$ cat src/rtl/clock_time_ctrl_if.sv
// Button inputs and display/status outputs of the clock controller; alarm fields exist only with CLK_ALARM_EN.
// slave = controller side, master = button/display side.
interface clock_time_ctrl_if;
    logic       btnMode;
    logic       btnInc;
    logic [5:0] secOut;
    logic [5:0] minOut;
    logic [4:0] hourOut;
    logic [2:0] modeOut;
    logic       tickSec;
    logic       ovflwDay;
`ifdef CLK_ALARM_EN
    logic [4:0] almHourOut;
    logic [5:0] almMinOut;
    logic       almHit;
`endif

    modport slave (
        input  btnMode, btnInc,
        output secOut, minOut, hourOut, modeOut, tickSec, ovflwDay
`ifdef CLK_ALARM_EN
        , output almHourOut, almMinOut, almHit
`endif
    );

    modport master (
        output btnMode, btnInc,
        input  secOut, minOut, hourOut, modeOut, tickSec, ovflwDay
`ifdef CLK_ALARM_EN
        , input almHourOut, almMinOut, almHit
`endif
    );
endinterface

$ cat src/rtl/clock_time_ctrl.sv
// hh:mm:ss timekeeper with 1 Hz prescaler and button set-mode FSM; alarm states/registers with CLK_ALARM_EN.
// All outputs registered; a button pulse acts on the edge that samples it; no backpressure, pulses never stall.
module clock_time_ctrl #(
    parameter int CLK_HZ = 50000000
) (
    input  logic               clk,
    input  logic               resetN,
    clock_time_ctrl_if.slave   bus
);
    localparam int PW = (CLK_HZ > 2) ? $clog2(CLK_HZ) : 1;
    localparam logic [PW-1:0] PRE_MAX = PW'(CLK_HZ - 1);

    localparam logic [2:0] RUN       = 3'd0;
    localparam logic [2:0] SET_HOUR  = 3'd1;
    localparam logic [2:0] SET_MIN   = 3'd2;
    localparam logic [2:0] SET_ALM_H = 3'd3;
    localparam logic [2:0] SET_ALM_M = 3'd4;

    logic [PW-1:0] pre_q, pre_d;
    logic [5:0]    sec_q, sec_d, min_q, min_d;
    logic [4:0]    hour_q, hour_d;
    logic [2:0]    mode_q, mode_d;
    logic          tick_q, tick_d, ovf_q, ovf_d;
    logic          counting, adv;
`ifdef CLK_ALARM_EN
    logic [4:0]    ah_q, ah_d;
    logic [5:0]    am_q, am_d;
    logic          hit_q, hit_d;

    assign counting = (mode_q == RUN) || (mode_q == SET_ALM_H) || (mode_q == SET_ALM_M);
`else
    assign counting = (mode_q == RUN);
`endif
    assign adv = counting && (pre_q == PRE_MAX);

    always_comb begin
        pre_d  = counting ? (adv ? '0 : pre_q + PW'(1)) : '0;
        sec_d  = sec_q;
        min_d  = min_q;
        hour_d = hour_q;
        mode_d = mode_q;
        tick_d = adv;
        ovf_d  = 1'b0;
`ifdef CLK_ALARM_EN
        ah_d   = ah_q;
        am_d   = am_q;
        hit_d  = 1'b0;
`endif
        // Whole carry chain settles in this one evaluation.
        if (adv) begin
            if (sec_q == 6'd59) begin
                sec_d = '0;
                if (min_q == 6'd59) begin
                    min_d = '0;
                    if (hour_q == 5'd23) begin
                        hour_d = '0;
                        ovf_d  = 1'b1;
                    end else begin
                        hour_d = hour_q + 5'd1;
                    end
                end else begin
                    min_d = min_q + 6'd1;
                end
            end else begin
                sec_d = sec_q + 6'd1;
            end
        end
`ifdef CLK_ALARM_EN
        hit_d = adv && (mode_q == RUN) && (sec_d == '0) && (min_d == am_q) && (hour_d == ah_q);
`endif
        if (bus.btnMode) begin
            case (mode_q)
                RUN:      mode_d = SET_HOUR;
                SET_HOUR: mode_d = SET_MIN;
                SET_MIN: begin
`ifdef CLK_ALARM_EN
                    mode_d = SET_ALM_H;
`else
                    mode_d = RUN;
`endif
                    sec_d = '0;
                    pre_d = '0;
                end
`ifdef CLK_ALARM_EN
                SET_ALM_H: mode_d = SET_ALM_M;
`endif
                default:  mode_d = RUN;
            endcase
        end else if (bus.btnInc) begin
            case (mode_q)
                SET_HOUR:  hour_d = (hour_q == 5'd23) ? '0 : hour_q + 5'd1;
                SET_MIN:   min_d  = (min_q == 6'd59) ? '0 : min_q + 6'd1;
`ifdef CLK_ALARM_EN
                SET_ALM_H: ah_d   = (ah_q == 5'd23) ? '0 : ah_q + 5'd1;
                SET_ALM_M: am_d   = (am_q == 6'd59) ? '0 : am_q + 6'd1;
`endif
                default: ;
            endcase
        end
    end

    always_ff @(posedge clk or negedge resetN) begin
        if (!resetN) begin
            pre_q  <= '0;
            sec_q  <= '0;
            min_q  <= '0;
            hour_q <= '0;
            mode_q <= RUN;
            tick_q <= 1'b0;
            ovf_q  <= 1'b0;
`ifdef CLK_ALARM_EN
            ah_q   <= '0;
            am_q   <= '0;
            hit_q  <= 1'b0;
`endif
        end else begin
            pre_q  <= pre_d;
            sec_q  <= sec_d;
            min_q  <= min_d;
            hour_q <= hour_d;
            mode_q <= mode_d;
            tick_q <= tick_d;
            ovf_q  <= ovf_d;
`ifdef CLK_ALARM_EN
            ah_q   <= ah_d;
            am_q   <= am_d;
            hit_q  <= hit_d;
`endif
        end
    end

    assign bus.secOut   = sec_q;
    assign bus.minOut   = min_q;
    assign bus.hourOut  = hour_q;
    assign bus.modeOut  = mode_q;
    assign bus.tickSec  = tick_q;
    assign bus.ovflwDay = ovf_q;
`ifdef CLK_ALARM_EN
    assign bus.almHourOut = ah_q;
    assign bus.almMinOut  = am_q;
    assign bus.almHit     = hit_q;
`endif
endmodule

$ cat src/flat_wrapper.sv
// flat-port wrapper written by rule: the top's interface ports become plain ports
module clock_time_ctrl_flat 
#(
    parameter int CLK_HZ = 50000000
)
  (clk, resetN, bus_btnMode, bus_btnInc, bus_secOut, bus_minOut, bus_hourOut, bus_modeOut, bus_tickSec, bus_ovflwDay);
  clock_time_ctrl_if bus_i ();
  input  logic clk;
  input  logic resetN;
  input wire logic [$bits(bus_i.btnMode)-1:0] bus_btnMode;
  input wire logic [$bits(bus_i.btnInc)-1:0] bus_btnInc;
  output wire logic [$bits(bus_i.secOut)-1:0] bus_secOut;
  output wire logic [$bits(bus_i.minOut)-1:0] bus_minOut;
  output wire logic [$bits(bus_i.hourOut)-1:0] bus_hourOut;
  output wire logic [$bits(bus_i.modeOut)-1:0] bus_modeOut;
  output wire logic [$bits(bus_i.tickSec)-1:0] bus_tickSec;
  output wire logic [$bits(bus_i.ovflwDay)-1:0] bus_ovflwDay;
  assign bus_i.btnMode = bus_btnMode;
  assign bus_i.btnInc = bus_btnInc;
  assign bus_secOut = bus_i.secOut;
  assign bus_minOut = bus_i.minOut;
  assign bus_hourOut = bus_i.hourOut;
  assign bus_modeOut = bus_i.modeOut;
  assign bus_tickSec = bus_i.tickSec;
  assign bus_ovflwDay = bus_i.ovflwDay;
  clock_time_ctrl #(.CLK_HZ(CLK_HZ)) u_core (.clk(clk), .resetN(resetN), .bus(bus_i));
endmodule
$ cat config.mk
export PLATFORM = ihp-sg13g2
export DESIGN_NAME = clock_time_ctrl_flat
export DESIGN_NICKNAME = d
export VERILOG_FILES = /design/src/rtl/clock_time_ctrl_if.sv /design/src/rtl/clock_time_ctrl.sv /design/src/flat_wrapper.sv
export SDC_FILE = /design/constraint.sdc
export NUM_CORES = 1
export LEC_CHECK = 0
export ABC_AREA = 1
export BUFFER_PORTS_ARGS = -buffer_cell sg13g2_buf_2
export CORE_AREA = 18 18 105 108
export CTS_CLUSTER_SIZE = 5
export DETAILED_ROUTE_END_ITERATION = 8
export DIE_AREA = 0 0 123 126
export HOLD_SLACK_MARGIN = 0.03
export PLACE_DENSITY_LB_ADDON = 0.2
export SKIP_LAST_GASP = 1
export SYNTH_ARGS = -nofsm -noshare
export SYNTH_HDL_FRONTEND = slang
export SYNTH_SLANG_ARGS = --single-unit
$ cat constraint.sdc
create_clock -name clk -period 2.3 [get_ports clk]
set_input_delay 0 -clock clk [delete_from_list [all_inputs] [get_ports clk]]
set_output_delay 0 -clock clk [all_outputs]
set_load 0.005 [all_outputs]
======== Word level (Yosys, flattened, before mapping) ========
Cells that the tools add are included.
operators by class
  muxes and demuxes ....................... 26
  reductions and logical operators ........ 2
  equality and inequality tests ........... 6
  $add $sub $neg .......................... 4
operator list
  operator                                       count
  2-to-1 mux 26 bit                              4
  2-to-1 mux 6 bit                               10
  2-to-1 mux 5 bit                               7
  adder 26 x 1 -> 26 bit, second input constant  1
  == test 26 bit, second input constant          1
  adder 6 x 1 -> 6 bit, second input constant    2
  == test 6 bit, second input constant           2
  adder 5 x 1 -> 5 bit, second input constant    1
  == test 5 bit, second input constant           1
  2-to-1 mux 1 bit                               4
  case mux 2 bit (2 select lines)                1
  == test 3 x 1 -> 1 bit, second input constant  1
  == test 3 x 2 -> 1 bit, second input constant  1
  zero test 3 bit                                1
  logical AND 1 bit                              1
word-level totals
  output and inout bits ................... 22
  bits of input ports ..................... 4
  logic and storage cells ................. 45
  register bits ........................... 48

======== Longest topological paths before layout ========
Gate-level depths: netlist of the first run.
  word-level depth ........................ 8
  gate-level depth with buffers ........... 13
  gate-level depth less buffers ........... 13

======== Least setup slack after synthesis of the first run ========
Ideal clock, no wire load.
  path type ............................... reg-to-reg
  start ................................... reg u_core.pre_q[0]
  end ..................................... reg u_core.pre_q[22]
  path buffers ............................ 0
  cell stages (with the launch flop) ...... 14
  clock period less this slack ............ 1695 ps
  setup time .............................. 118 ps
  path slack .............................. 605 ps
  required time ........................... 2182 ps
  arrival ................................. 1577 ps
  cell sequence ........................... dfrbpq_1 > nand2_2 > nor3_2 > nand4_1 > nor3_2 > nand4_1 > nor3_2 > nand3_1 > nor2_2 > inv_2 > nor2_2 > nand2b_2 > nand2_1 > nor2_1
on the way
  word-level cells in the longest chain between the ends .. 6
  elaborated cells between the ends (all ways) .. 7
  classes of those cells .................. add/sub: 1; eq/ne: 1; mux: 4; reduce/logical: 1
ends and longest elaborated chain
  element                                                                         RTL line                text
  start: declaration                                                              clock_time_ctrl.sv:19   logic [PW-1:0] pre_q, pre_d;
  start signal: assignment                                                        clock_time_ctrl.sv:117  pre_q <= pre_d;
  parallel branches: the longest is 2 deep, another holds adder 26 x 1 -> 26 bit  n/a
  2-to-1 mux 26 bit (*) (2 in series)                                             clock_time_ctrl.sv:37   pre_d = counting ? (adv ? '0 : pre_q + PW'(1)) : '0;
  2-to-1 mux 26 bit                                                               clock_time_ctrl.sv:72   case (mode_q)
  2-to-1 mux 26 bit (*)                                                           clock_time_ctrl.sv:71   if (bus.btnMode) begin
  via u_core.pre_d[22]                                                            clock_time_ctrl.sv:19
Mark *: on every way through the listed nets, which the timed path passes.
A chain may end at the register's enable or synchronous reset.

======== Worst setup path in the final report of the first run ========
  start ................................... reg u_core.pre_q[0]
  end ..................................... reg u_core.hour_q[4], in the netlist u_core.bus.hourOut[4]
on the way
  word-level cells in the longest chain between the ends .. 6
ends and longest elaborated chain
  element                 RTL line                text
  == test 26 bit (*)      clock_time_ctrl.sv:34   assign adv = counting && (pre_q == PRE_MAX);
  logical AND 1 bit (*)   clock_time_ctrl.sv:34
  2-to-1 mux 5 bit (*)    clock_time_ctrl.sv:50   if (adv) begin
  2-to-1 mux 5 bit        clock_time_ctrl.sv:90   case (mode_q)
  2-to-1 mux 5 bit        clock_time_ctrl.sv:89   end else if (bus.btnInc) begin
  2-to-1 mux 5 bit (*)    clock_time_ctrl.sv:71
  end signal: assignment  clock_time_ctrl.sv:120  hour_q <= hour_d;
  end: declaration        clock_time_ctrl.sv:21   logic [4:0] hour_q, hour_d;
Every way passes the cells marked *; elsewhere a longest branch is shown, timed or not.

==> summary.md, run 1 <==
| Metric | Value |
|---|---|
| Clk_skew | `0.00349 ns` |
| Placed cell area | `4260 um^2` |
| Post-route clock period utilization | `81.3%` |
| Share of Yosys cell area claimed by the top area cell type | `57.7%` |
| Lkg Pwr | `0.210 uW` |
| Max clock buf depth | `2` |
| Vias per cell | `5.73` |
| Detailed Route WL | `5700 um` |
| Critical path class | `flip-flop to flip-flop` |
| Tot GR Track Use | `5.51%` |
| CTS buffer count | `9` |
| TAP cells | `0` |
| Crit Path Max Fanout | `4` |
| Worst Path Buf+Inv | `1` |
| Layout area overhead | `11.1%` |
| CTS sink cnt | `47` |
| DP Wirelength | `4520 um` |
| Family with the most delay on the worst path | `simple AND/OR/NAND/NOR gates` |
| Io pins | `26` |
| Final setup violation count | `0` |
| Worst-Skew Late Latency | `0.23 ns` |
| Via count of the first global-routing pass | `1734` |
| Post-CTS setup buffers | `0` |
| CP max stage delay | `0.24 ns` |
| Commonest cells in the synthesized netlist | `48 x nor2_1, 47 x dfrbpq_1, 37 x inv_1` |
| Initial core utilization | `53.1%` |
| Crit path cell chain | `nand2_2 > nor3_2 > nand4_1 > inv_1 > nand4_1 > nor3_2 > nand2_2 > o21ai_1 > nor2b_2 > nand2_1 > o21ai_1` |
| First-pass GRT wire length | `9710 um` |
| DRT Pass-1 Iters | `4` |
| Hold Fails Final Rpt | `0` |
| Mapped Cells | `251` |
| Syn Nets | `255` |
| Die Width | `123 um` |
| Placed cells | `283` |
| Post-route DRC violation count | `0` |
| Final ANT Viol Nets | `0` |
| RSZ-0062 raised after global routing | `false` |
| Min-delay src | `bus_btnInc` |
| Worst r2r src | `u_core.pre_q[0]` |
| Avg Synthesized Cell Area | `15.9 um^2` |
| Htree depth | `3` |
| Compound-Gate Fraction of Synth Area | `3.78%` |
| Cell taking the most area after synthesis | `dfrbpq_1` |
| Max-slew violation count | `0` |
| FF+latch area | `2300 um^2` |
| Fin cells | `295` |
| Endpoint type of the worst setup path | `flip-flop` |
| Mux contribution to synthesized area | `0%` |
| Crit path from | `u_core.pre_q[0]` |
| GP Congestion | `0.482` |
| Root Driver | `buf_4` |
| CP max-delay cell | `nand4_1` |
| Share of post-route cells with drive strength above 1 | `16.3%` |
| Critical Path Source Type | `flip-flop` |
| Min Tclk post-route | `1.87 ns` |
| Max Cap Violations | `0` |
| CTS resizes | `0` |
| Power Density | `412 nW/um^2` |
| Fillers | `404` |
| Max Clk Rate | `535 MHz` |
| XOR/XNOR Fraction of Synth Area | `1.46%` |
| Most frequent cell after synthesis | `nor2_1` |
| Sequential area share after synthesis | `57.7%` |
| Largest net degree at the start of global routing | `9` |
| Grt ovf | `0` |
| Seq cells post-synth | `47` |
| Cell Area, Synth | `3990 um^2` |
| Starting DRT DRC Count | `91` |
| HP Class | `input pin to flip-flop` |
| Req. time, crit path | `2.40 ns` |
| TritonCTS clock tree | `built` |
| Core area | `7510 um^2` |
| R2R cell count | `11` |
| Row Count | `23` |
| RR Endpoint | `u_core.bus.hourOut[4]` |
| Clock Pin Slew Worst Setup and Hold Paths | `0.04 ns` |
| Initial antenna violation count | `0` |
| Largest family of logic cells by synthesized area | `simple AND/OR/NAND/NOR gates` |
| Synth warn | `1` |
| Fin util | `59.0%` |
| Total Die Area | `15500 um^2` |
| Nets@finish | `300` |
| PortBufs | `24` |
| Rel. slew slack | `86.4%` |
| Hold endpoint | `u_core.bus.hourOut[0]` |
| Metal2 Wirelength | `3190 um` |
| Final TNS setup | `0 ns` |
| Finished Cell Area | `4430 um^2` |
| Synth unique cells | `24` |
| Routed wire length per instance | `19.3 um` |
| Die Y | `126 um` |
| Metal3 wire len | `2450 um` |
| Ys flop type | `dfrbpq_1` |
| Routed Metal4 length | `58 um` |
| Simple-gate share of the synthesized area | `31.3%` |
| Status | `finished clean` |
| Multi-input gate area | `1460 um^2` |
| Register-to-register setup slack | `0.43 ns` |
| Via count | `1689` |
| Hold depth | `4` |
| Arr. time, crit path | `1.97 ns` |
| Worst-margin pin slew | `0.341 ns` |
| Max-fanout violation count | `0` |
| Diode count | `0` |
| VDD IR max | `4.03 mV` |
| Synth top area cells | `dfrbpq_1 58%, nor2_1 8.7%, nor3_1 7.3%` |
## cell usage in the layout, fill, tap and decap left out, types with 9 or more instances in the layout
| cell type | synthesis | final |
|---|---|---|
| dfrbpq_1 | 47 | 47 |
| buf_2 | 0 | 24 |
| buf_4 | 0 | 9 |
| a21oi_1 | 9 | 9 |
| nor3_1 | 32 | 32 |
| inv_1 | 37 | 38 |
| nand2_1 | 22 | 22 |
| nand3_1 | 10 | 10 |
| buf_1 | 2 | 10 |
| nor2_1 | 48 | 48 |
## metal layers
metal,track usage (%),share of wire [%]
Metal2,14.8,56
Metal3,8.18,43
Metal4,0,1.0
Metal5,0,0
## final cells by class
cell class	count	area share (%)
flip-flops and latches	47	51.9
multi-input cells	163	32.8
clock buffers	9	2.95
tie cells	1	0.164
clock inverters	1	0.123
repair buffers	36	7.29
inverters	38	4.71
## worst min-delay path, delay by kind of cell
| family | cells | cell delay, ns |
|---|---|---|
| compound gates | 1 | 0.09 |
| xor+xnor | 1 | 0.07 |
| buf+inv | 1 | 0.06 |
| simple gates | 1 | 0.05 |
## per-stage QoR
step | hold slack [ns] | power, uW | setup slack (ns)
after global routing | 0.0822 | 1910 | 0.131
final | 0.0776 | 1830 | 0.431
after CTS | 0.0679 | 1840 | 0.412
after floorplan | 0.0738 | 1410 | 0.605
after global placement | 0.167 | 1530 | 0.490
after detailed placement | 0.166 | 1530 | 0.427
## flip-flops by register name, indices dropped and copies added (netlist names)
register / count
u_core.bus.hourOut: 5
u_core.bus.minOut: 6
u_core.bus.modeOut: 2
u_core.bus.ovflwDay: 1
u_core.bus.secOut: 6
u_core.bus.tickSec: 1
u_core.pre_q: 26
## power by group
group | total (uW) | switching [uW] | internal (uW)
Combinational | 219 | 116 | 102
Sequential | 1300 | 58.7 | 1240
Clock | 312 | 166 | 145
## worst max path at each step
stage          cells after the start                     to  slack, ns
2_1_floorplan                     13       u_core.pre_q[22]       0.61
3_3_place_gp                      13       u_core.pre_q[22]       0.49
3_5_place_dp                      12  u_core.bus.hourOut[3]       0.43
4_1_cts                           11  u_core.bus.hourOut[4]       0.41
5_1_grt                           12  u_core.bus.hourOut[3]       0.13
6_report                          11  u_core.bus.hourOut[4]       0.43
## timing repair
| action | 4_1_cts | 5_1_grt |
|---|---|---|
| hold buffers | 2 | 0 |
| endpoints found under the setup margin | 0 | 0 |
| endpoints found under the hold margin | 7 | 0 |
## kinds of logic after synthesis
group	after synthesis
AND/OR/NAND/NOR	143
buffers and inverters	40
AO/OA/AOI/OAI	16
flip-flops	47
XOR/XNOR	4
other	1
(Power assumes the default switching activity.)
==> inputs of run 2 (changes only) <==
--- a/config.mk
+++ b/config.mk
@@ -7,10 +7,10 @@
 export LEC_CHECK = 0
 export ABC_AREA = 1
 export BUFFER_PORTS_ARGS = -buffer_cell sg13g2_buf_2
-export CORE_AREA = 18 18 105 108
+export CORE_AREA = 18 18 107 110
 export CTS_CLUSTER_SIZE = 5
 export DETAILED_ROUTE_END_ITERATION = 8
-export DIE_AREA = 0 0 123 126
+export DIE_AREA = 0 0 125 128
 export HOLD_SLACK_MARGIN = 0.03
 export PLACE_DENSITY_LB_ADDON = 0.2
 export SKIP_LAST_GASP = 1
==> constraint.sdc (replaced) <==
create_clock -name clk -period 1.7 [get_ports clk]
set_input_delay 0 -clock clk [delete_from_list [all_inputs] [get_ports clk]]
set_output_delay 0 -clock clk [all_outputs]
set_load 0.005 [all_outputs]
==> summary.md, run 2 (synthesis results as in run 1) <==
| Metric | Value |
|---|---|
| Rel. slew slack | `89.8%` |
| Vias per cell | `5.65` |
| Internal | `2020 uW` |
| Metal2 usage | `15.1%` |
| Register-to-register setup slack | `0.04 ns` |
| Post-route clock period utilization | `97.4%` |
| Via count | `1781` |
| Starting DRT DRC Count | `76` |
| Clock Pin Slew Worst Setup and Hold Paths | `0.04 ns` |
| Crit path cell chain | `nand2_2 > nor3_2 > nand4_1 > buf_2 > nor3_2 > nand4_1 > nor3_2 > nand3_1 > nor3_2 > nand2_2 > nand2b_1 > nor2b_1` |
| Post-place setup slack | `-0.0149 ns` |
| Finished Cell Area | `4610 um^2` |
| Initial antenna violation count | `0` |
| Max Clk Rate | `604 MHz` |
| Via count of the first global-routing pass | `1786` |
| CP max stage delay | `0.20 ns` |
| Nets@finish | `320` |
| Worst-Skew Late Latency | `0.23 ns` |
| TAP cells | `0` |
| Most frequent cells in the layout | `48 x nor2_1, 45 x dfrbpq_1, 37 x inv_1` |
| Largest register FFs | `26` |
| Setup WS post-layout | `0.0443 ns` |
| Root Driver | `buf_4` |
| Die Y | `128 um` |
| Req. time, crit path | `1.80 ns` |
| Placed cell area | `4340 um^2` |
| Initial core utilization | `49.8%` |
| Clk_skew | `0.00292 ns` |
| PortBufs | `24` |
| Crit Path Max Fanout | `4` |
| CP max-delay cell | `dfrbpq_2` |
| Arr. time, crit path | `1.76 ns` |
| Grt ovf | `0` |
| Routing usage on Metal4 | `0%` |
| Endpoint type of the worst setup path | `flip-flop` |
| GRT busiest layer | `Metal2` |
| Detailed Route WL | `6440 um` |
| Combinational power share | `12.5%` |
| Status | `finished clean` |
| Diode count | `0` |
| Core area | `8010 um^2` |
| Max-fanout violation count | `0` |
| CTS sink cnt | `47` |
| Routed wire length per instance | `20.5 um` |
| VDD IR max | `3.75 mV` |
| Final setup violation count | `0` |
| DP Wirelength | `4820 um` |
| DRT Pass-1 Iters | `4` |
| Die Width | `125 um` |
| Row Count | `24` |
| Tot GR Track Use | `5.71%` |
| GP Congestion | `0.492` |
| HP Class | `input pin to flip-flop` |
| Sw Pwr | `481 uW` |
| Final ANT Viol Nets | `0` |
| Max Cap Violations | `0` |
| Switching Share | `19.3%` |
| First-pass GRT wire length | `10300 um` |
| Power Density | `542 nW/um^2` |
| RSZ-0062 raised after global routing | `true` |
| Worst-margin pin slew | `0.257 ns` |
| Total Die Area | `16000 um^2` |
| Share of post-route cells with drive strength above 1 | `17.8%` |
| Htree depth | `3` |
| Hold Fails Final Rpt | `0` |
| Family with the most delay on the worst path | `simple AND/OR/NAND/NOR gates` |
| Min Tclk post-route | `1.66 ns` |
| Largest net degree at the start of global routing | `9` |
| Critical path class | `flip-flop to flip-flop` |
| Post-route DRC violation count | `0` |
| Critical Path Source Type | `flip-flop` |
| Most used cell, CP | `nor3_2` |
| Max-slew violation count | `0` |
| Power share of the clock group | `17.0%` |
| Leading cell type in the layout, fill and taps excluded | `nor2_1` |
| Io pins | `26` |
| Layout area overhead | `15.7%` |
| Worst Path Buf+Inv | `1` |
| CTS buffer count | `9` |
| Max clock buf depth | `2` |
| Sequential share of power | `70.6%` |
| Largest register by flop count | `u_core.pre_q` |
| Lkg Pwr | `0.230 uW` |
| TritonCTS clock tree | `built` |
| Metal3 usage | `8.64%` |
| Fillers | `448` |
[run 2: worst reg2reg max path, delay by kind of cell, from the launching register on]
family,cells,stage delay [ns]
simple gates,11,1.21
flops,1,0.20
buf+inv,1,0.12
[run 2: cell type report]
type | count | area [um^2] | share of cell area [%]
clock inverters | 1 | 5.44 | 0.118
clock buffers | 9 | 131 | 2.83
repair buffers | 56 | 470 | 10.2
tie cells | 1 | 7.26 | 0.157
multi-input cells | 163 | 1480 | 32.1
flip-flops and latches | 47 | 2310 | 50.0
inverters | 38 | 210 | 4.56
[run 2: metal layers]
layer,vias to the layer above,routed length [um]
Metal5,-,0
Metal4,0,75
Metal3,19,2700
Metal2,788,3670
Metal1,974,-
[run 2: path summary, 6_finish.rpt]
path / from / to / cells past startpoint
max: u_core.pre_q[0] / u_core.pre_q[25] / 12
min: bus_btnInc / u_core.bus.minOut[3] / 5
max reg2reg: u_core.pre_q[0] / u_core.pre_q[25] / 12
min reg2reg: u_core.pre_q[0] / u_core.pre_q[0] / 1
max in group asynchronous: resetN / u_core.pre_q[20] / 4
min in group asynchronous: resetN / u_core.bus.hourOut[2] / 2
[run 2: stage by stage]
step | hold WS, ns | power, uW | instances | util (%) | TNS (ns)
2_1_floorplan | 0.0738 | 1910 | 251 | - | 0
3_3_place_gp | 0.167 | 2080 | 294 | 54.2 | 0
3_5_place_dp | 0.173 | 2080 | 294 | 54.2 | -0.0149
4_1_cts | 0.0971 | 2510 | 307 | 56.4 | 0
5_1_grt | 0.113 | 2610 | 315 | 57.6 | -0.433
6_report | 0.113 | 2500 | 315 | 57.6 | 0
[run 2: timing repair]
action,in CTS,in global routing
setup endpoints to repair,2,18
hold buffers,2,0
pin swaps,1,9
endpoints found under the hold margin,5,0
setup buffers,1,8
resized for setup,0,7
[run 2: power groups by stage]
stage | Clock, uW | Sequential [uW] | Combinational [uW]
6_report | 424 | 1760 | 311
5_1_grt | 475 | 1780 | 353
4_1_cts | 436 | 1760 | 310
3_5_place_dp | 0 | 1780 | 306
3_3_place_gp | 0 | 1770 | 303
2_1_floorplan | 0 | 1760 | 145
==> inputs of run 3 (changes only) <==
==> constraint.sdc (replaced) <==
create_clock -name clk -period 1.4 [get_ports clk]
set_input_delay 0 -clock clk [delete_from_list [all_inputs] [get_ports clk]]
set_output_delay 0 -clock clk [all_outputs]
set_load 0.005 [all_outputs]
==> summary.md, run 3 (synthesis results as in run 1) <==
| Metric | Value |
|---|---|
| Core area | `8010 um^2` |
| Critical Path Source Type | `flip-flop` |
| Starting DRT DRC Count | `116` |
| Worst-margin pin slew | `0.216 ns` |
| Detailed Route WL | `7020 um` |
| Die Y | `128 um` |
| Die Width | `125 um` |
| Max Cap Violations | `0` |
| Final TNS setup | `-2.40 ns` |
| DP Wirelength | `5400 um` |
| Setup WS post-layout | `-0.197 ns` |
| Nets@finish | `383` |
| Max-slew violation count | `0` |
| Worst-Skew Late Latency | `0.23 ns` |
| Critical path class | `flip-flop to flip-flop` |
| Arr. time, crit path | `1.70 ns` |
| CTS sink cnt | `47` |
| Routed Metal4 length | `126 um` |
| Largest net degree at the start of global routing | `9` |
| Fin cells | `384` |
| Initial antenna violation count | `0` |
| Via count | `1968` |
| Post-route DRC violation count | `0` |
| Power Density | `596 nW/um^2` |
| Most frequent cells in the layout | `81 x buf_1, 45 x dfrbpq_1, 39 x buf_2` |
| Lkg Pwr | `0.193 uW` |
| Max-fanout violation count | `0` |
| Root Driver | `buf_4` |
| Leading cell type in the layout, fill and taps excluded | `buf_1` |
| Failing checks | `setup timing` |
| Max clock buf depth | `2` |
| Final ANT Viol Nets | `0` |
| Post-place setup slack | `-0.234 ns` |
| Total Die Area | `16000 um^2` |
| Routed wire length per instance | `18.3 um` |
| RSZ-0062 raised after global routing | `true` |
| Vias per cell | `5.13` |
| VDD IR max | `6.25 mV` |
| Diode count | `0` |
| HP Class | `input pin to flip-flop` |
| Clk_skew | `0.00546 ns` |
| PortBufs | `24` |
| Htree depth | `3` |
| Clock Pin Slew Worst Setup and Hold Paths | `0.05 ns` |
| Post-route clock period utilization | `114%` |
| Min Tclk post-route | `1.60 ns` |
| Final setup violation count | `23` |
| Req. time, crit path | `1.50 ns` |
| First-pass GRT wire length | `11200 um` |
| Crit Path Max Fanout | `4` |
| Status | `complete, but fails checks` |
| Via count of the first global-routing pass | `1981` |
| Endpoint type of the worst setup path | `flip-flop` |
| Placed cells | `353` |
| Rel. slew slack | `91.4%` |
| Metal3 wire len | `2950 um` |
| Largest register FFs | `26` |
| GP Congestion | `0.496` |
| Metal2 Wirelength | `3950 um` |
| Grt ovf | `0` |
| TAP cells | `0` |
| Layout area overhead | `32.9%` |
| Initial core utilization | `49.8%` |
| Row Count | `24` |
| DRT Pass-1 Iters | `4` |
| Io pins | `26` |
| Share of post-route cells with drive strength above 1 | `26.6%` |
| TritonCTS clock tree | `built` |
| Tot GR Track Use | `6.24%` |
| CTS buffer count | `9` |
| Hold Fails Final Rpt | `0` |
| Largest register by flop count | `u_core.pre_q` |
| Max Clk Rate | `626 MHz` |
-- run 3: cell types whose count changed in the layout (fill, tap and decap cells not counted), sizes merged --
cell / previous run / this run
buf: 63 / 132
-- run 3: final cells by class --
cell class | instances | area (um^2)
multi-input combinational | 163 | 1590
inverter | 38 | 221
clock inverter | 1 | 5.44
timing repair buffer | 119 | 992
sequential | 47 | 2310
clock buffer | 15 | 174
fill | 419 | 2710
tie | 1 | 7.26
-- run 3: path summary, 6_finish.rpt --
| kind | from | endpoint | slack [ns] | cells after the start |
|---|---|---|---|---|
| setup reg to reg | u_core.pre_q[2] | u_core.bus.hourOut[2] | -0.20 | 13 |
| hold / removal | bus_btnInc | u_core.bus.hourOut[0] | 0.13 | 5 |
| hold reg to reg | u_core.bus.hourOut[1] | u_core.bus.hourOut[1] | 0.31 | 2 |
| setup / recovery | u_core.pre_q[2] | u_core.bus.hourOut[2] | -0.20 | 13 |
| max in group asynchronous | resetN | u_core.pre_q[1] | 0.51 | 4 |
| min in group asynchronous | resetN | u_core.bus.minOut[0] | 0.36 | 2 |
-- run 3: repair_timing --
action | 4_1_cts | 5_1_grt
setup buffers | 24 | 11
endpoints found under the setup margin | 26 | 32
hold buffers | 2 | 0
endpoints found under the hold margin | 6 | 0
resized for setup | 12 | 31
pin swaps | 10 | 13
-- run 3: where the power goes --
group          switching [uW]  internal (uW)
Combinational             232            219
Sequential               99.2           2030
Clock                     290            286
-- run 3: critical path, stage by stage (launching register included) --
cell and delay (ns):
dfrbpq_1 0.20, inv_2 0.04, nor3_2 0.09, nand4_1 0.13, buf_2 0.12, inv_2 0.03, nand4_1 0.09, buf_2 0.12
nor3_2 0.09, nand2_2 0.07, o21ai_1 0.12, nor2b_2 0.17, buf_1 0.10, xor2_1 0.11
-- run 3: metrics by stage --
stage	instance area, um^2	utilization [%]	total power [uW]	hold slack [ns]
after detailed placement	4830	60.3	2590	0.171
after global placement	4830	60.3	2570	0.174
after CTS	5160	64.4	3170	0.114
after global routing	5300	66.2	3310	0.122
final	5300	66.2	3160	0.130
after floorplan	4010	-	2330	0.0738
-- run 3: routing by layer --
| metal | share of wire, % | GRT usage [%] | vias to the layer above |
|---|---|---|---|
| Metal5 | 0 | 0 | - |
| Metal2 | 56 | 16.8 | 826 |
| Metal3 | 42 | 9.26 | 27 |
| Metal4 | 1.8 | 0 | 0 |
| Metal1 | - | - | 1115 |
